## config.mk

```make
export PLATFORM = asap7
export DESIGN_NAME = serial_subtractor
export DESIGN_NICKNAME = d
export VERILOG_FILES = /design/src/rtl/serial_subtractor.sv
export SDC_FILE = /design/constraint.sdc
export NUM_CORES = 1
export LEC_CHECK = 0
export ABC_AREA = 1
export BUFFER_PORTS_ARGS = -buffer_cell BUFx3_ASAP7_75t_R
export CAP_MARGIN = 5
export CORE_MARGIN = 2.5
export CORE_UTILIZATION = 40
export CORNER = TC
export DETAILED_ROUTE_END_ITERATION = 6
export GPL_ROUTABILITY_DRIVEN = 0
export PLACE_DENSITY_LB_ADDON = 0.25
export RECOVER_POWER = 25
export SKIP_LAST_GASP = 1
export SLEW_MARGIN = 10
export SYNTH_ARGS = -nofsm -noshare
export SYNTH_HDL_FRONTEND = slang
export SYNTH_SLANG_ARGS = --single-unit
```

## constraint.sdc

```tcl
# times in ps, capacitances in fF
create_clock -name clk -period 220 [get_ports clk]
set_input_delay 33 -clock clk [delete_from_list [all_inputs] [get_ports clk]]
set_output_delay 33 -clock clk [all_outputs]
set_load 2 [all_outputs]
```

## src/rtl/serial_subtractor.sv

```systemverilog
// serial_subtractor: bit-serial WIDTH-bit subtractor computing a - b, LSB first, one bit per
// clock through a single full-subtractor cell (two half-subtractor stages plus an OR) with a
// registered borrow.
//
// Optional feature macro: SERIAL_SUB_OVF_EN
//   defined   -> overflow is the registered signed-overflow flag of the last result
//   undefined -> overflow is tied to 0 and no operand-MSB capture registers exist
//
// Ports:
//   clk        rising-edge clock
//   rst        synchronous active-high reset
//   start      request, sampled only while idle
//   a, b       minuend / subtrahend, captured on the accepting edge
//   busy       high while a subtraction is in progress
//   done       one-cycle pulse when diff/borrow_out/overflow update
//   diff       (a - b) mod 2^WIDTH, held until the next completion
//   borrow_out final borrow (a < b unsigned), held until the next completion
//   overflow   signed overflow of the last result (0 when the feature is disabled)

module serial_subtractor #(
  parameter int unsigned WIDTH = 8
) (
  input  logic             clk,
  input  logic             rst,
  input  logic             start,
  input  logic [WIDTH-1:0] a,
  input  logic [WIDTH-1:0] b,
  output logic             busy,
  output logic             done,
  output logic [WIDTH-1:0] diff,
  output logic             borrow_out,
  output logic             overflow
);

  localparam int unsigned CntW = $clog2(WIDTH + 1);

  typedef enum logic [0:0] {StIdle, StRun} state_e;

  state_e           state_q, state_d;
  logic [WIDTH-1:0] a_q, a_d, b_q, b_d;
  // Holds the WIDTH-1 bits already produced; the final bit completes the result.
  logic [WIDTH-2:0] res_q, res_d;
  logic [WIDTH-1:0] diff_q, diff_d;
  logic             br_q, br_d;
  logic             borrow_q, borrow_d;
  logic             done_q, done_d;
  logic [CntW-1:0]  cnt_q, cnt_d, cnt_inc;
  logic             last;

  // Full-subtractor cell built from two half-subtractors.
  logic a0, b0, hs1_d, hs1_b, hs2_b, d_bit, br_next;
  logic [WIDTH-1:0] res_next;

  assign a0      = a_q[0];
  assign b0      = b_q[0];
  assign hs1_d   = a0 ^ b0;
  assign hs1_b   = ~a0 & b0;
  assign d_bit   = hs1_d ^ br_q;
  assign hs2_b   = ~hs1_d & br_q;
  assign br_next = hs1_b | hs2_b;

  assign res_next = {d_bit, res_q};
  assign cnt_inc  = cnt_q + CntW'(1);
  assign last     = (cnt_inc == CntW'(WIDTH));

  always_comb begin
    state_d  = state_q;
    a_d      = a_q;
    b_d      = b_q;
    res_d    = res_q;
    diff_d   = diff_q;
    br_d     = br_q;
    borrow_d = borrow_q;
    done_d   = 1'b0;
    cnt_d    = cnt_q;
    unique case (state_q)
      StIdle: begin
        if (start) begin
          a_d     = a;
          b_d     = b;
          res_d   = '0;
          br_d    = 1'b0;
          cnt_d   = '0;
          state_d = StRun;
        end
      end
      StRun: begin
        a_d   = {1'b0, a_q[WIDTH-1:1]};
        b_d   = {1'b0, b_q[WIDTH-1:1]};
        res_d = res_next[WIDTH-1:1];
        br_d  = br_next;
        cnt_d = cnt_inc;
        if (last) begin
          diff_d   = res_next;
          borrow_d = br_next;
          done_d   = 1'b1;
          state_d  = StIdle;
        end
      end
      default: state_d = StIdle;
    endcase
  end

  always_ff @(posedge clk) begin
    if (rst) begin
      state_q  <= StIdle;
      a_q      <= '0;
      b_q      <= '0;
      res_q    <= '0;
      diff_q   <= '0;
      br_q     <= 1'b0;
      borrow_q <= 1'b0;
      done_q   <= 1'b0;
      cnt_q    <= '0;
    end else begin
      state_q  <= state_d;
      a_q      <= a_d;
      b_q      <= b_d;
      res_q    <= res_d;
      diff_q   <= diff_d;
      br_q     <= br_d;
      borrow_q <= borrow_d;
      done_q   <= done_d;
      cnt_q    <= cnt_d;
    end
  end

`ifdef SERIAL_SUB_OVF_EN
  // Operand MSBs are kept separately because the shift registers lose them during RUN.
  logic amsb_q, amsb_d, bmsb_q, bmsb_d, ovf_q, ovf_d;

  always_comb begin
    amsb_d = amsb_q;
    bmsb_d = bmsb_q;
    ovf_d  = ovf_q;
    if (state_q == StIdle && start) begin
      amsb_d = a[WIDTH-1];
      bmsb_d = b[WIDTH-1];
    end
    if (state_q == StRun && last) begin
      // d_bit is the result MSB on the final cycle.
      ovf_d = (amsb_q ^ bmsb_q) & (d_bit ^ amsb_q);
    end
  end

  always_ff @(posedge clk) begin
    if (rst) begin
      amsb_q <= 1'b0;
      bmsb_q <= 1'b0;
      ovf_q  <= 1'b0;
    end else begin
      amsb_q <= amsb_d;
      bmsb_q <= bmsb_d;
      ovf_q  <= ovf_d;
    end
  end

  assign overflow = ovf_q;
`else
  assign overflow = 1'b0;
`endif

  assign busy       = (state_q == StRun);
  assign done       = done_q;
  assign diff       = diff_q;
  assign borrow_out = borrow_q;

endmodule
```

Word-level counts from Yosys, hierarchy flattened
Cells that the tools add are included.
- bitwise operators: 8
- multiplexer cells: 14
- $add $sub $neg: 1
- eq/ne operators: 2
- reductions and logical operators: 2
- operator list (cell ; number):
    $pmux 8 s2 ; 2
    $mux 8 ; 2
    $pmux 7 s2 ; 1
    $pmux 4 s2 ; 1
    $mux 7 ; 1
    $add 4x1->4 const B ; 1
    $eq 4x4->1 const B ; 1
    $mux 1 ; 4
    $mux 4 ; 1
    $pmux 1 s2 ; 2
    $not 1->1 ; 3
    $and 1x1->1 ; 2
    $ne 2x2->1 const B ; 1
    $reduce_and 2->1 ; 1
    $reduce_or 2->1 ; 1
    $xor 1x1->1 ; 2
    $or 1x1->1 ; 1
- flip-flop bits (word level): 39
- word-level logic and storage cells: 36
- input bits: 19

Longest topological paths before layout
Gate-level depths: netlist of the first run.
- word-level depth: 5
- depth in mapped cells: 7
- depth with buffers taken out: 5

Worst setup path after synthesis of the first run
Ideal clock, no wire load.
- path type: flip-flop to flip-flop
- from: reg state_q (netlist: busy)
- to: reg a_q[0]
- buffers on the path: 2
- setup time: 21.5 ps
- stages on the path, launching flop included: 8
- arrival time: 175.9 ps
- slack: 22.6 ps
- cell sequence: DFFHQNx1 BUFx6f INVx5 NOR2x2 INVx3 BUFx6f OAI21x1 AOI21x1
- word-level cells in the longest chain between the ends: 2
- ends and longest elaborated chain (item ; RTL line ; source):
    from (decl) ; 39 ; state_e state_q, state_d;
    from (signal assigned) ; 106 ; state_q <= StIdle;
    from (signal assigned) ; 116 ; state_q <= state_d;
    $not 1->1 (no source line) ; n/a ;
    $pmux 8 s2 or $ne 2x2->1 (tied branches) ; n/a ;
    to (signal assigned) ; 107 ; a_q <= '0;
    to (signal assigned) ; 117 ; a_q <= a_d;
    to (decl) ; 40 ; logic [WIDTH-1:0] a_q, a_d, b_q, b_d;
Parallel ways exist; a longest one is shown, timed or not.
A chain may end at the register's enable or synchronous reset.

Worst setup path in the final report of the first run
- from: reg state_q (netlist: busy)
- to: out busy
- RTL lines (item ; RTL line ; source):
    to (decl) ; 28 ; output logic busy,
No word-level cell between the ends.

==> results of run 1 <==
-- what timing repair did --
item                       CTS  global route
gates resized for setup      7             7
setup buffers                2             4
cloned                       0             2
setup endpoints to repair    1            25
pin swaps                    0             0
hold endpoints to repair     0             0
-- power by group --
| part | total, W | switching (W) | leakage [nW] | internal, W |
|---|---|---|---|---|
| Sequential | 0.000222 | 0.00000542 | 8.64 | 0.000217 |
| Clock | 0.000122 | 0.0000702 | 0.861 | 0.0000522 |
| Combinational | 0.0000745 | 0.0000424 | 20.0 | 0.0000321 |
| Total | 0.000419 | 0.000118 | 29.5 | 0.000301 |
-- critical path, stage by stage (launching register included) --
cell      delay, ps
DFFHQNx1         72
INVx5            15
BUFx12f          20
BUFx6f           17
-- cells in the mapped netlist --
cell type / number
NAND3x1: 10
OA211x2: 1
NOR3x1: 1
BUFx6f: 2
INVx3: 1
FAx1: 1
AOI211x1: 1
AND3x1: 3
INVx1: 27
AND2x2: 12
BUFx2: 13
BUFx3: 1
NAND2x2: 2
TIELOx1: 1
NOR2x2: 1
BUFx12f: 1
OAI21x1: 24
OR3x1: 11
INVx5: 1
NOR2x1: 23
AOI22x1: 8
INVx4: 1
NAND2x1: 8
AOI21x1: 25
DFFHQNx1: 39
OA21x2: 4
-- layout by cell type (no fill, tap or decap), drive strengths merged --
master,count
AND2,12
AND3,3
AOI21,25
AOI211,1
AOI22,8
BUF,50
DFFHQN,39
FA,1
INV,32
NAND2,10
NAND3,10
NOR2,24
NOR3,1
OA21,4
OA211,1
OAI21,24
OR3,11
TIELO,1
-- path summary, 6_finish.rpt --
kind	start	end	slack, ps	cells past startpoint
max	busy	busy	7	3
min	rst	a_q[4]	4	2
max reg2reg	busy	b_q[4]	10	6
min reg2reg	cnt_q[3]	cnt_q[3]	58	1
-- layer usage --
metal | routed length (um) | track usage (%)
M2 | 227 | 8.206
M4 | 40 | 1.829
M7 | 0 | 0
M6 | 0 | 0
M3 | 221 | 5.589
M5 | 21 | 1.132
-- flip-flops by register name (all words and copies together) (netlist names) --
| register | count |
|---|---|
| diff | 8 |
| br_q | 1 |
| a_q | 8 |
| res_q | 7 |
| busy | 1 |
| b_q | 8 |
| done | 1 |
| borrow_out | 1 |
| cnt_q | 4 |
-- kinds of logic (layout without fill, tap and decap cells) --
kind of cell	Yosys count	in the layout	share of synthesized area (%)
and+or+nand+nor	71	71	24.43
AOI/OAI and AO/OA	63	63	25.77
buffers and inverters	47	82	10.31
DFF	39	39	38.65
adders and majority gates	1	1	0.6938
other	1	1	0.1487
-- stage by stage --
stage	TNS, ps	utilization [%]	hold slack, ps	power [W]
4_1_cts	-3.369	47.55	2.880	0.0004159
3_5_place_dp	0	46.00	58.53	0.0002983
3_3_place_gp	0	46.00	59.03	0.0002982
2_1_floorplan	0	-	55.62	0.0002896
6_report	0	48.69	4.166	0.0004194
5_1_grt	-3.763	48.69	0.9960	0.0004318
-- area by class of cell --
class / instances / area share (%)
inverter: 30 / 4.277
timing repair buffer: 43 / 12.20
timing repair inverter: 1 / 0.2516
tap: 62 / 5.199
tie: 1 / 0.1258
sequential: 39 / 32.70
clock buffer: 7 / 1.971
multi-input combinational: 135 / 43.06
clock inverter: 1 / 0.2096
==> reports/metrics.csv, run 1 <==
stage;metric;value;unit
clock_network;# hold bufs at CTS;0;
timing;Worst-Margin Slew;84.82;ps
floorplan;width of the chip;13.58;um
power_and_ir_drop;pwr/cell area;12060;nW/um2
yosys;sequential fraction of the synthesis area;38.65;%
floorplan;Starting Density;41.20;%
clock_network;Reg clk slew, reported paths;37;ps
power_and_ir_drop;peak supply drop;3079;uV
place;Placed Instances;303;
timing;Final Setup Violations;0;
yosys;Distinct cells, synth;26;
global_routing;grt ovf;0;
routing;Pre-antenna DRT Iters;3;
clock_network;root buf cell;BUFx2;
clock_network;CTS tree;built;
global_routing;first-pass GRT wire length;808;um
place;Post-Place Worst Slack;10.88;ps
final_layout;Ant. Diodes;0;
routing;Avg WL per Cell;1.599;um
routing;detailed-route via count;1826;
timing;Max-Slew Margin vs Limit;73.49;%
setup_path;critical path arrival;180;ps
timing;final hold violation count;0;
final_layout;share of layout cells above drive strength 1;29.18;%
timing;final setup margin;7.112;ps
yosys;average cell area after synthesis;0.1325;um2
global_routing;largest net degree at the start of global routing;32;
clock_network;H-Tree Depth;2;
global_routing;Total GRT Usage;3.402;%
setup_path;CP Launch Type;flip-flop;
timing;Final period util;96.77;%
final_layout;P&R area growth vs syn;18.19;%
final_layout;fin area;34.77;um2
yosys;register bit count reported by yosys;39;
flow_run;max-cap violations;0;
yosys;Synth Instances;222;
routing;Avg Vias per Cell;5.724;
run_status;status;finished, final reports clean;
clock_network;TritonCTS Sinks;39;
floorplan;Core Area;71.41;um2
yosys;Synth top area share;38.65;%
floorplan;Die ar.;184.3;um2
floorplan;top-level port count;31;
clock_network;clock buffer depth;2;
timing;min Tclk post-route;212.9;ps
setup_path;crit path kind;reg -> out;
routing;initial DRC count;54;
setup_path;Max FO, Critical Path;5;
power_and_ir_drop;leak pwr;29.48;nW
final_layout;Nets;276;
place;Detail Placement HPWL;364.5;um
final_layout;FF/Latch Area;11.37;um2
timing;Worst Clk Skew;4.266;ps
timing;fmax;4.697;GHz
routing;Routed Antenna Nets;0;
yosys;synth warn;1;
yosys;leading area contributor after synthesis;DFFHQNx1;
yosys;Syn Nets;242;
global_routing;vias in the first global route;1668;
final_layout;Multi-input gate area;14.97;um2
clock_network;CTS Buf Count;5;
final_layout;Cell Count, Final, Fillers Out;319;
timing;final max-slew violation count;0;
setup_path;crit end category;output port;
setup_path;required time of the critical path;187;ps
final_layout;Filler Cell Count;385;
place;Post-DP Area;32.85;um2
worst_hold_path;Hold WC Path Type;in -> reg;
yosys;Area contributors post-synth;DFFHQNx1 39%, AOI21x1 9.9%, OAI21x1 9.5%;
clock_network;Clock Latency Late Sink;53;ps
place;PortBufs;29;
floorplan;row cnt;31;
routing;final wirelength;510;um
floorplan;Die H;13.58;um
yosys;Mapped Area;29.42;um2
timing;RSZ-0062 raised after global routing;true;
routing;post-route DRC violation count;0;
No activity file was read; power rests on OpenSTA's default activity.
==> inputs of run 2 (changes only) <==
--- a/config.mk
+++ b/config.mk
@@ -13,6 +13,7 @@
 export CORNER = TC
 export DETAILED_ROUTE_END_ITERATION = 6
 export GPL_ROUTABILITY_DRIVEN = 0
+export MAX_ROUTING_LAYER = M5
 export PLACE_DENSITY_LB_ADDON = 0.25
 export RECOVER_POWER = 25
 export SKIP_LAST_GASP = 1
==> constraint.sdc (replaced) <==
# times in ps, capacitances in fF
create_clock -name clk -period 240 [get_ports clk]
set_input_delay 36 -clock clk [delete_from_list [all_inputs] [get_ports clk]]
set_output_delay 36 -clock clk [all_outputs]
set_load 2 [all_outputs]
==> run 2 against run 1 <==
Sequential power down 9%. Via count down 2.4%. Final area down 2.6%. Cell count down 1.9%. Power down 9.1%. Non-clock buffer count down 5. Register-to-register slack better by 5 ps. First-iteration DRC count down 31%. Worst hold slack better by 1.2 ps. Clock skew up 2.2 ps. Flip-flop and latch count unchanged.
==> reports/metrics.csv, run 2 (synthesis results as in run 1) <==
stage;metric;value;unit;change
final_layout;P&R area growth vs syn;15.12;%;
run_status;status;finished, final reports clean;;
final_layout;Nets;270;;-2.2%
final_layout;share of layout cells above drive strength 1;27.49;%;-1.7 points
floorplan;Die H;13.58;um;unchanged
place;Placed Instances;303;;unchanged
timing;final hold violation count;0;;unchanged
setup_path;R2R setup slack;14;ps;+5 ps
clock_network;TritonCTS Sinks;39;;unchanged
timing;fmax;4.349;GHz;
floorplan;Starting Density;41.20;%;unchanged
routing;M3 wire len;206;um;-6.8%
routing;post-route DRC violation count;0;;unchanged
power_and_ir_drop;leak pwr;27.83;nW;-5.6%
place;PortBufs;29;;unchanged
setup_path;critical path's largest stage delay;72;ps;about the same
routing;detailed-route via count;1783;;-2.4%
routing;routed wl M4;38;um;-5.0%
floorplan;Die ar.;184.3;um2;unchanged
clock_network;H-Tree Depth;2;;unchanged
timing;final setup margin;10.04;ps;+2.926 ps
flow_run;max-cap violations;0;;unchanged
timing;Max-Slew Margin vs Limit;69.78;%;-3.7 points
routing;Routed Antenna Nets;0;;unchanged
setup_path;required time of the critical path;204;ps;+17 ps
timing;Final Setup Violations;0;;unchanged
routing;Avg Vias per Cell;5.696;;-0.48%
worst_hold_path;Hold WC Path Type;in -> reg;;
clock_network;root buf cell;BUFx2;;
place;Detail Placement HPWL;367.5;um;+0.82%
global_routing;largest net degree at the start of global routing;32;;unchanged
setup_path;worst path cell trace;INVx5, BUFx12f, BUFx3;;
timing;setup_tns;0;ps;unchanged
worst_hold_path;Worst Hold End;diff[7];;
timing;RSZ-0062 raised after global routing;false;;
global_routing;Total GRT Usage;4.519;%;+1.1 points
worst_hold_path;Hold Path Depth;2;;unchanged
setup_path;worst flop-to-flop path endpoint;cnt_q[3];;
setup_path;Reg-to-Reg Start;busy;;
setup_path;CP Launch Type;flip-flop;;
global_routing;first-pass GRT wire length;813;um;+0.62%
power_and_ir_drop;pwr/cell area;11260;nW/um2;-6.7%
final_layout;Cell Count, Final, Fillers Out;313;;-1.9%
floorplan;top-level port count;31;;unchanged
clock_network;clock buffer depth;2;;unchanged
timing;Worst Clk Skew;6.494;ps;+2.228 ps
setup_path;Max FO, Critical Path;20;;+15
power_and_ir_drop;peak supply drop;2382;uV;-23%
routing;initial DRC count;37;;-31%
timing;hold slack;5.345;ps;+1.180 ps
timing;Worst-Margin Slew;96.72;ps;+11.89 ps
setup_path;FF-to-FF path depth;6;;unchanged
setup_path;critical path arrival;194;ps;+14 ps
floorplan;width of the chip;13.58;um;unchanged
timing;min Tclk post-route;230.0;ps;
place;Post-Place Worst Slack;30.75;ps;+19.87 ps
final_layout;Ant. Diodes;0;;unchanged
global_routing;grt ovf;0;;unchanged
global_routing;vias in the first global route;1737;;+4.1%
final_layout;most frequent cells in the layout;39 x DFFHQNx1, 27 x INVx1, 25 x AOI21x1, 25 x BUFx3, 24 x OAI21x1;;
setup_path;crit path kind;reg -> out;;
routing;Avg WL per Cell;1.565;um;-2.1%
final_layout;Filler Cell Count;403;;+4.7%
routing;final wirelength;490;um;-3.9%
timing;Final period util;95.82;%;
routing;Pre-antenna DRT Iters;2;;-1
clock_network;Clock Latency Late Sink;55;ps;+2 ps
setup_path;crit end category;output port;;
final_layout;most common cell after layout, fill and taps aside;DFFHQNx1;;
floorplan;row cnt;31;;unchanged
routing;M2 wire length;215;um;-5.3%
clock_network;Reg clk slew, reported paths;39;ps;+2 ps
setup_path;slowest stage cell, crit path;DFFHQNx1;;
timing;final max-slew violation count;0;;unchanged
floorplan;Core Area;71.41;um2;unchanged
worst_hold_path;hold path start;rst;;
clock_network;CTS Buf Count;5;;unchanged
clock_network;CTS tree;built;;
run 2: changes by cell type in the layout (fill, tap and decap cells not counted):
cell / previous run / this run
BUFx3: 35 / 25
BUFx2: 8 / 15
BUFx12f: 2 / 1
BUFx6f: 3 / 2
INVx3: 1 / 2
INVx4: 2 / 1
INVx6: 1 / 0
run 2: how the worst max path moves through the flow:
stage	start	cells after the start	slack, ps	end
floorplan	busy	7	43	a_q[0]
global placement	busy	5	33	cnt_q[3]
detailed placement	busy	5	31	cnt_q[3]
CTS	busy	3	11	busy
global route	busy	3	0.6	busy
finish	busy	3	10	busy
run 2: layout make-up:
cell class	instances	area, um2	area share (%)
clock buffer	7	0.6853	2.023
clock inverter	1	0.07290	0.2152
inverter	30	1.443	4.262
multi-input combinational	135	14.97	44.21
sequential	39	11.37	33.58
tap	62	1.808	5.338
tie	1	0.04374	0.1291
timing repair buffer	38	3.470	10.25
run 2: repair_timing:
item | in CTS | in global routing
setup endpoints to repair | 1 | 0
setup buffers | 2 | 0
resized for setup | 3 | 0
hold buffers | 0 | 0
run 2: report_power, final:
group | total, W | internal (W) | switching, W | leakage (nW)
Sequential | 0.000203 | 0.000199 | 0.00000438 | 8.64
Combinational | 0.0000645 | 0.0000265 | 0.0000381 | 18.3
Clock | 0.000113 | 0.0000479 | 0.0000656 | 0.861
Total | 0.000381 | 0.000273 | 0.000108 | 27.8
run 2: worst max-delay path, delay by kind of cell, from the launching register on:
kind | cells | cell delay (ps)
buffers and inverters | 3 | 61
DFF | 1 | 72
run 2: through the flow:
| stage | cell area, um2 | power (W) | util [%] |
|---|---|---|---|
| after CTS | 34.02 | 0.0003833 | 47.63 |
| after global routing | 33.87 | 0.0003931 | 47.43 |
| after global placement | 32.85 | 0.0002740 | 46.00 |
| after detailed placement | 32.85 | 0.0002743 | 46.00 |
| after floorplan | 29.42 | 0.0002655 | - |
| final | 33.87 | 0.0003812 | 47.43 |
run 2: metal layers:
layer / share of wire (%) / track usage, %
M2: 44 / 7.952
M3: 42 / 5.852
M4: 7.8 / 1.895
M5: 5.9 / 1.421
M6: 0 / -
M7: 0 / -
==> inputs of run 3 (changes only) <==
--- a/config.mk
+++ b/config.mk
@@ -8,6 +8,8 @@
 export ABC_AREA = 1
 export BUFFER_PORTS_ARGS = -buffer_cell BUFx3_ASAP7_75t_R
 export CAP_MARGIN = 5
+export CELL_PAD_IN_SITES_DETAIL_PLACEMENT = 0
+export CELL_PAD_IN_SITES_GLOBAL_PLACEMENT = 1
 export CORE_MARGIN = 2.5
 export CORE_UTILIZATION = 40
 export CORNER = TC
==> run 3 against run 2 <==
Sequential power about the same. Largest power group unchanged. Maximum frequency increased by 0.91%. Non-clock buffer count decreased by 3. Register-to-register slack improved by 6 ps. Wire length increased by 7.6%. Cell count decreased by 1.3%. Worst setup slack improved by 2.1 ps. Clock power decreased by 25%. Flip-flop and latch count unchanged. Worst hold slack improved by 4.2 ps. Utilization decreased by 1.0 points. Largest cell class unchanged. Clock skew decreased by 2.2 ps.
==> reports/metrics.csv, run 3 (synthesis results as in run 1) <==
stage;metric;value;unit;change
floorplan;width of the chip;13.58;um;unchanged
setup_path;R2R setup slack;20;ps;+6 ps
routing;post-route DRC violation count;0;;unchanged
routing;initial DRC count;64;;+73%
final_layout;fin area;33.13;um2;-2.2%
final_layout;most frequent cells in the layout;38 x DFFHQNx1, 27 x INVx1, 25 x AOI21x1;;
final_layout;P&R area growth vs syn;12.59;%;
setup_path;crit path kind;reg -> out;;
floorplan;row cnt;31;;unchanged
power_and_ir_drop;pwr/cell area;10550;nW/um2;-6.3%
setup_path;Bufs and invs on worst path;2;;-1
power_and_ir_drop;peak supply drop;2521;uV;+5.9%
global_routing;first-pass GRT wire length;870;um;+7.0%
final_layout;share of layout cells above drive strength 1;26.72;%;-0.77 points
floorplan;Die ar.;184.3;um2;unchanged
timing;Worst-Margin Slew;94.56;ps;-2.153 ps
clock_network;TritonCTS Sinks;39;;unchanged
floorplan;Core Area;71.41;um2;unchanged
final_layout;FF/Latch Area;11.39;um2;+0.13%
routing;final wirelength;527;um;+7.6%
clock_network;CTS tree;built;;
routing;detailed-route via count;1745;;-2.1%
place;PortBufs;29;;unchanged
place;Post-DP Area;32.85;um2;unchanged
clock_network;clock buffer depth;2;;unchanged
clock_network;Clock Latency Late Sink;52;ps;-3 ps
final_layout;Multi-input gate area;14.97;um2;unchanged
setup_path;worst flop-to-flop path endpoint;cnt_q[3];;
timing;final hold violation count;0;;unchanged
clock_network;setup bufs post-CTS;0;;-2
clock_network;root buf cell;BUFx2;;
setup_path;slowest stage cell, crit path;DFFHQNx2;;
setup_path;delay-heaviest family, CP;flip-flops;;
setup_path;critical path arrival;192;ps;-2 ps
clock_network;# hold bufs at CTS;0;;unchanged
timing;Final Setup Violations;0;;unchanged
clock_network;Reg clk slew, reported paths;34;ps;-5 ps
setup_path;worst path cell trace;INVx5, BUFx3;;
timing;Final period util;94.95;%;-0.86 points
worst_hold_path;Hold Path Depth;2;;unchanged
place;Detail Placement HPWL;382.4;um;+4.1%
timing;Worst Clk Skew;4.333;ps;-2.161 ps
setup_path;critical path's largest stage delay;80;ps;+8 ps
final_layout;Nets;268;;-0.74%
floorplan;Die H;13.58;um;unchanged
worst_hold_path;hold path start;rst;;
routing;Routed Antenna Nets;0;;unchanged
timing;setup_tns;0;ps;unchanged
flow_run;max-cap violations;0;;unchanged
timing;final max-slew violation count;0;;unchanged
timing;RSZ-0062 raised after global routing;false;;
routing;Avg Vias per Cell;5.647;;-0.86%
setup_path;FF-to-FF path depth;5;;-1
global_routing;grt ovf;0;;unchanged
run_status;status;finished, final reports clean;;
routing;Avg WL per Cell;1.706;um;+8.9%
setup_path;CP Launch Type;flip-flop;;
setup_path;Reg-to-Reg Start;busy;;
clock_network;CTS Buf Count;5;;unchanged
setup_path;required time of the critical path;204;ps;about the same
timing;fmax;4.388;GHz;+0.91%
setup_path;crit end category;output port;;
routing;Pre-antenna DRT Iters;3;;+1
global_routing;vias in the first global route;1798;;+3.5%
final_layout;Ant. Diodes;0;;unchanged
setup_path;Max FO, Critical Path;13;;-35%
final_layout;Filler Cell Count;400;;-0.74%
clock_network;H-Tree Depth;2;;unchanged
floorplan;Starting Density;41.20;%;unchanged
worst_hold_path;Worst Hold End;diff[0];;
timing;Max-Slew Margin vs Limit;70.45;%;+0.67 points
global_routing;Total GRT Usage;4.801;%;+0.28 points
power_and_ir_drop;leak pwr;26.69;nW;-4.1%
floorplan;top-level port count;31;;unchanged
timing;min Tclk post-route;227.9;ps;-2.076 ps
final_layout;most common cell after layout, fill and taps aside;DFFHQNx1;;
global_routing;largest net degree at the start of global routing;32;;unchanged
worst_hold_path;Hold WC Path Type;in -> reg;;
==> run 3: what timing repair did <==
action                                  4_1_cts  5_1_grt
gates resized for setup                       0        1
endpoints found under the setup margin        1        1
cloned                                        0        1
==> run 3: worst reg2reg max path, delay by kind of cell (launching register included) <==
kind / cells / stage delay (ps)
simple gates: 2 / 70
compound gates: 1 / 16
buf+inv: 2 / 56
flops: 1 / 76
==> run 3: worst max-delay path by stage <==
| stage | startpoint | to | slack [ps] | cells past startpoint |
|---|---|---|---|---|
| 2_1_floorplan | busy | a_q[0] | 43 | 7 |
| 3_3_place_gp | busy | cnt_q[2] | 35 | 4 |
| 3_5_place_dp | busy | cnt_q[2] | 33 | 4 |
| 4_1_cts | busy | busy | 8 | 2 |
| 5_1_grt | busy | busy | 2 | 2 |
| 6_report | busy | busy | 12 | 2 |
==> run 3: layout make-up <==
cell class                      count  share of cell area [%]
Multi-Input combinational cell    135                   45.20
Sequential cell                    39                   34.38
Timing Repair inverter              1                  0.1761
Inverter                           30                   4.357
Tie cell                            1                  0.1320
Timing Repair Buffer               35                   8.979
Clock buffer                        6                   1.320
Tap cell                           62                   5.458
==> run 3: layer usage <==
metal	routed length, um	part of all wire, %	up-vias	track usage (%)
M1	-	-	762	-
M2	219	42	911	7.919
M3	241	46	46	6.710
M4	38	7.2	26	2.003
M5	28	5.3	0	1.465
M6	0	0	0	-
M7	0	0	-	-
==> run 3: power breakdown <==
part           switching (W)   total, W  internal [W]
clock network      0.0000593  0.0000848     0.0000256
registers         0.00000465   0.000204      0.000199
logic              0.0000375  0.0000609     0.0000234
==> run 3: stage by stage <==
stage / util [%] / cells / hold WS (ps) / power [W] / worst slack (ps)
3_3_place_gp: 46.00 / 303 / 58.26 / 0.0002740 / 34.84
5_1_grt: 46.39 / 309 / 6.607 / 0.0003613 / 1.982
6_report: 46.39 / 309 / 9.574 / 0.0003495 / 12.11
2_1_floorplan: - / 222 / 56.80 / 0.0002655 / 42.61
4_1_cts: 46.49 / 308 / 8.451 / 0.0003518 / 7.685
3_5_place_dp: 46.00 / 303 / 59.29 / 0.0002740 / 33.25
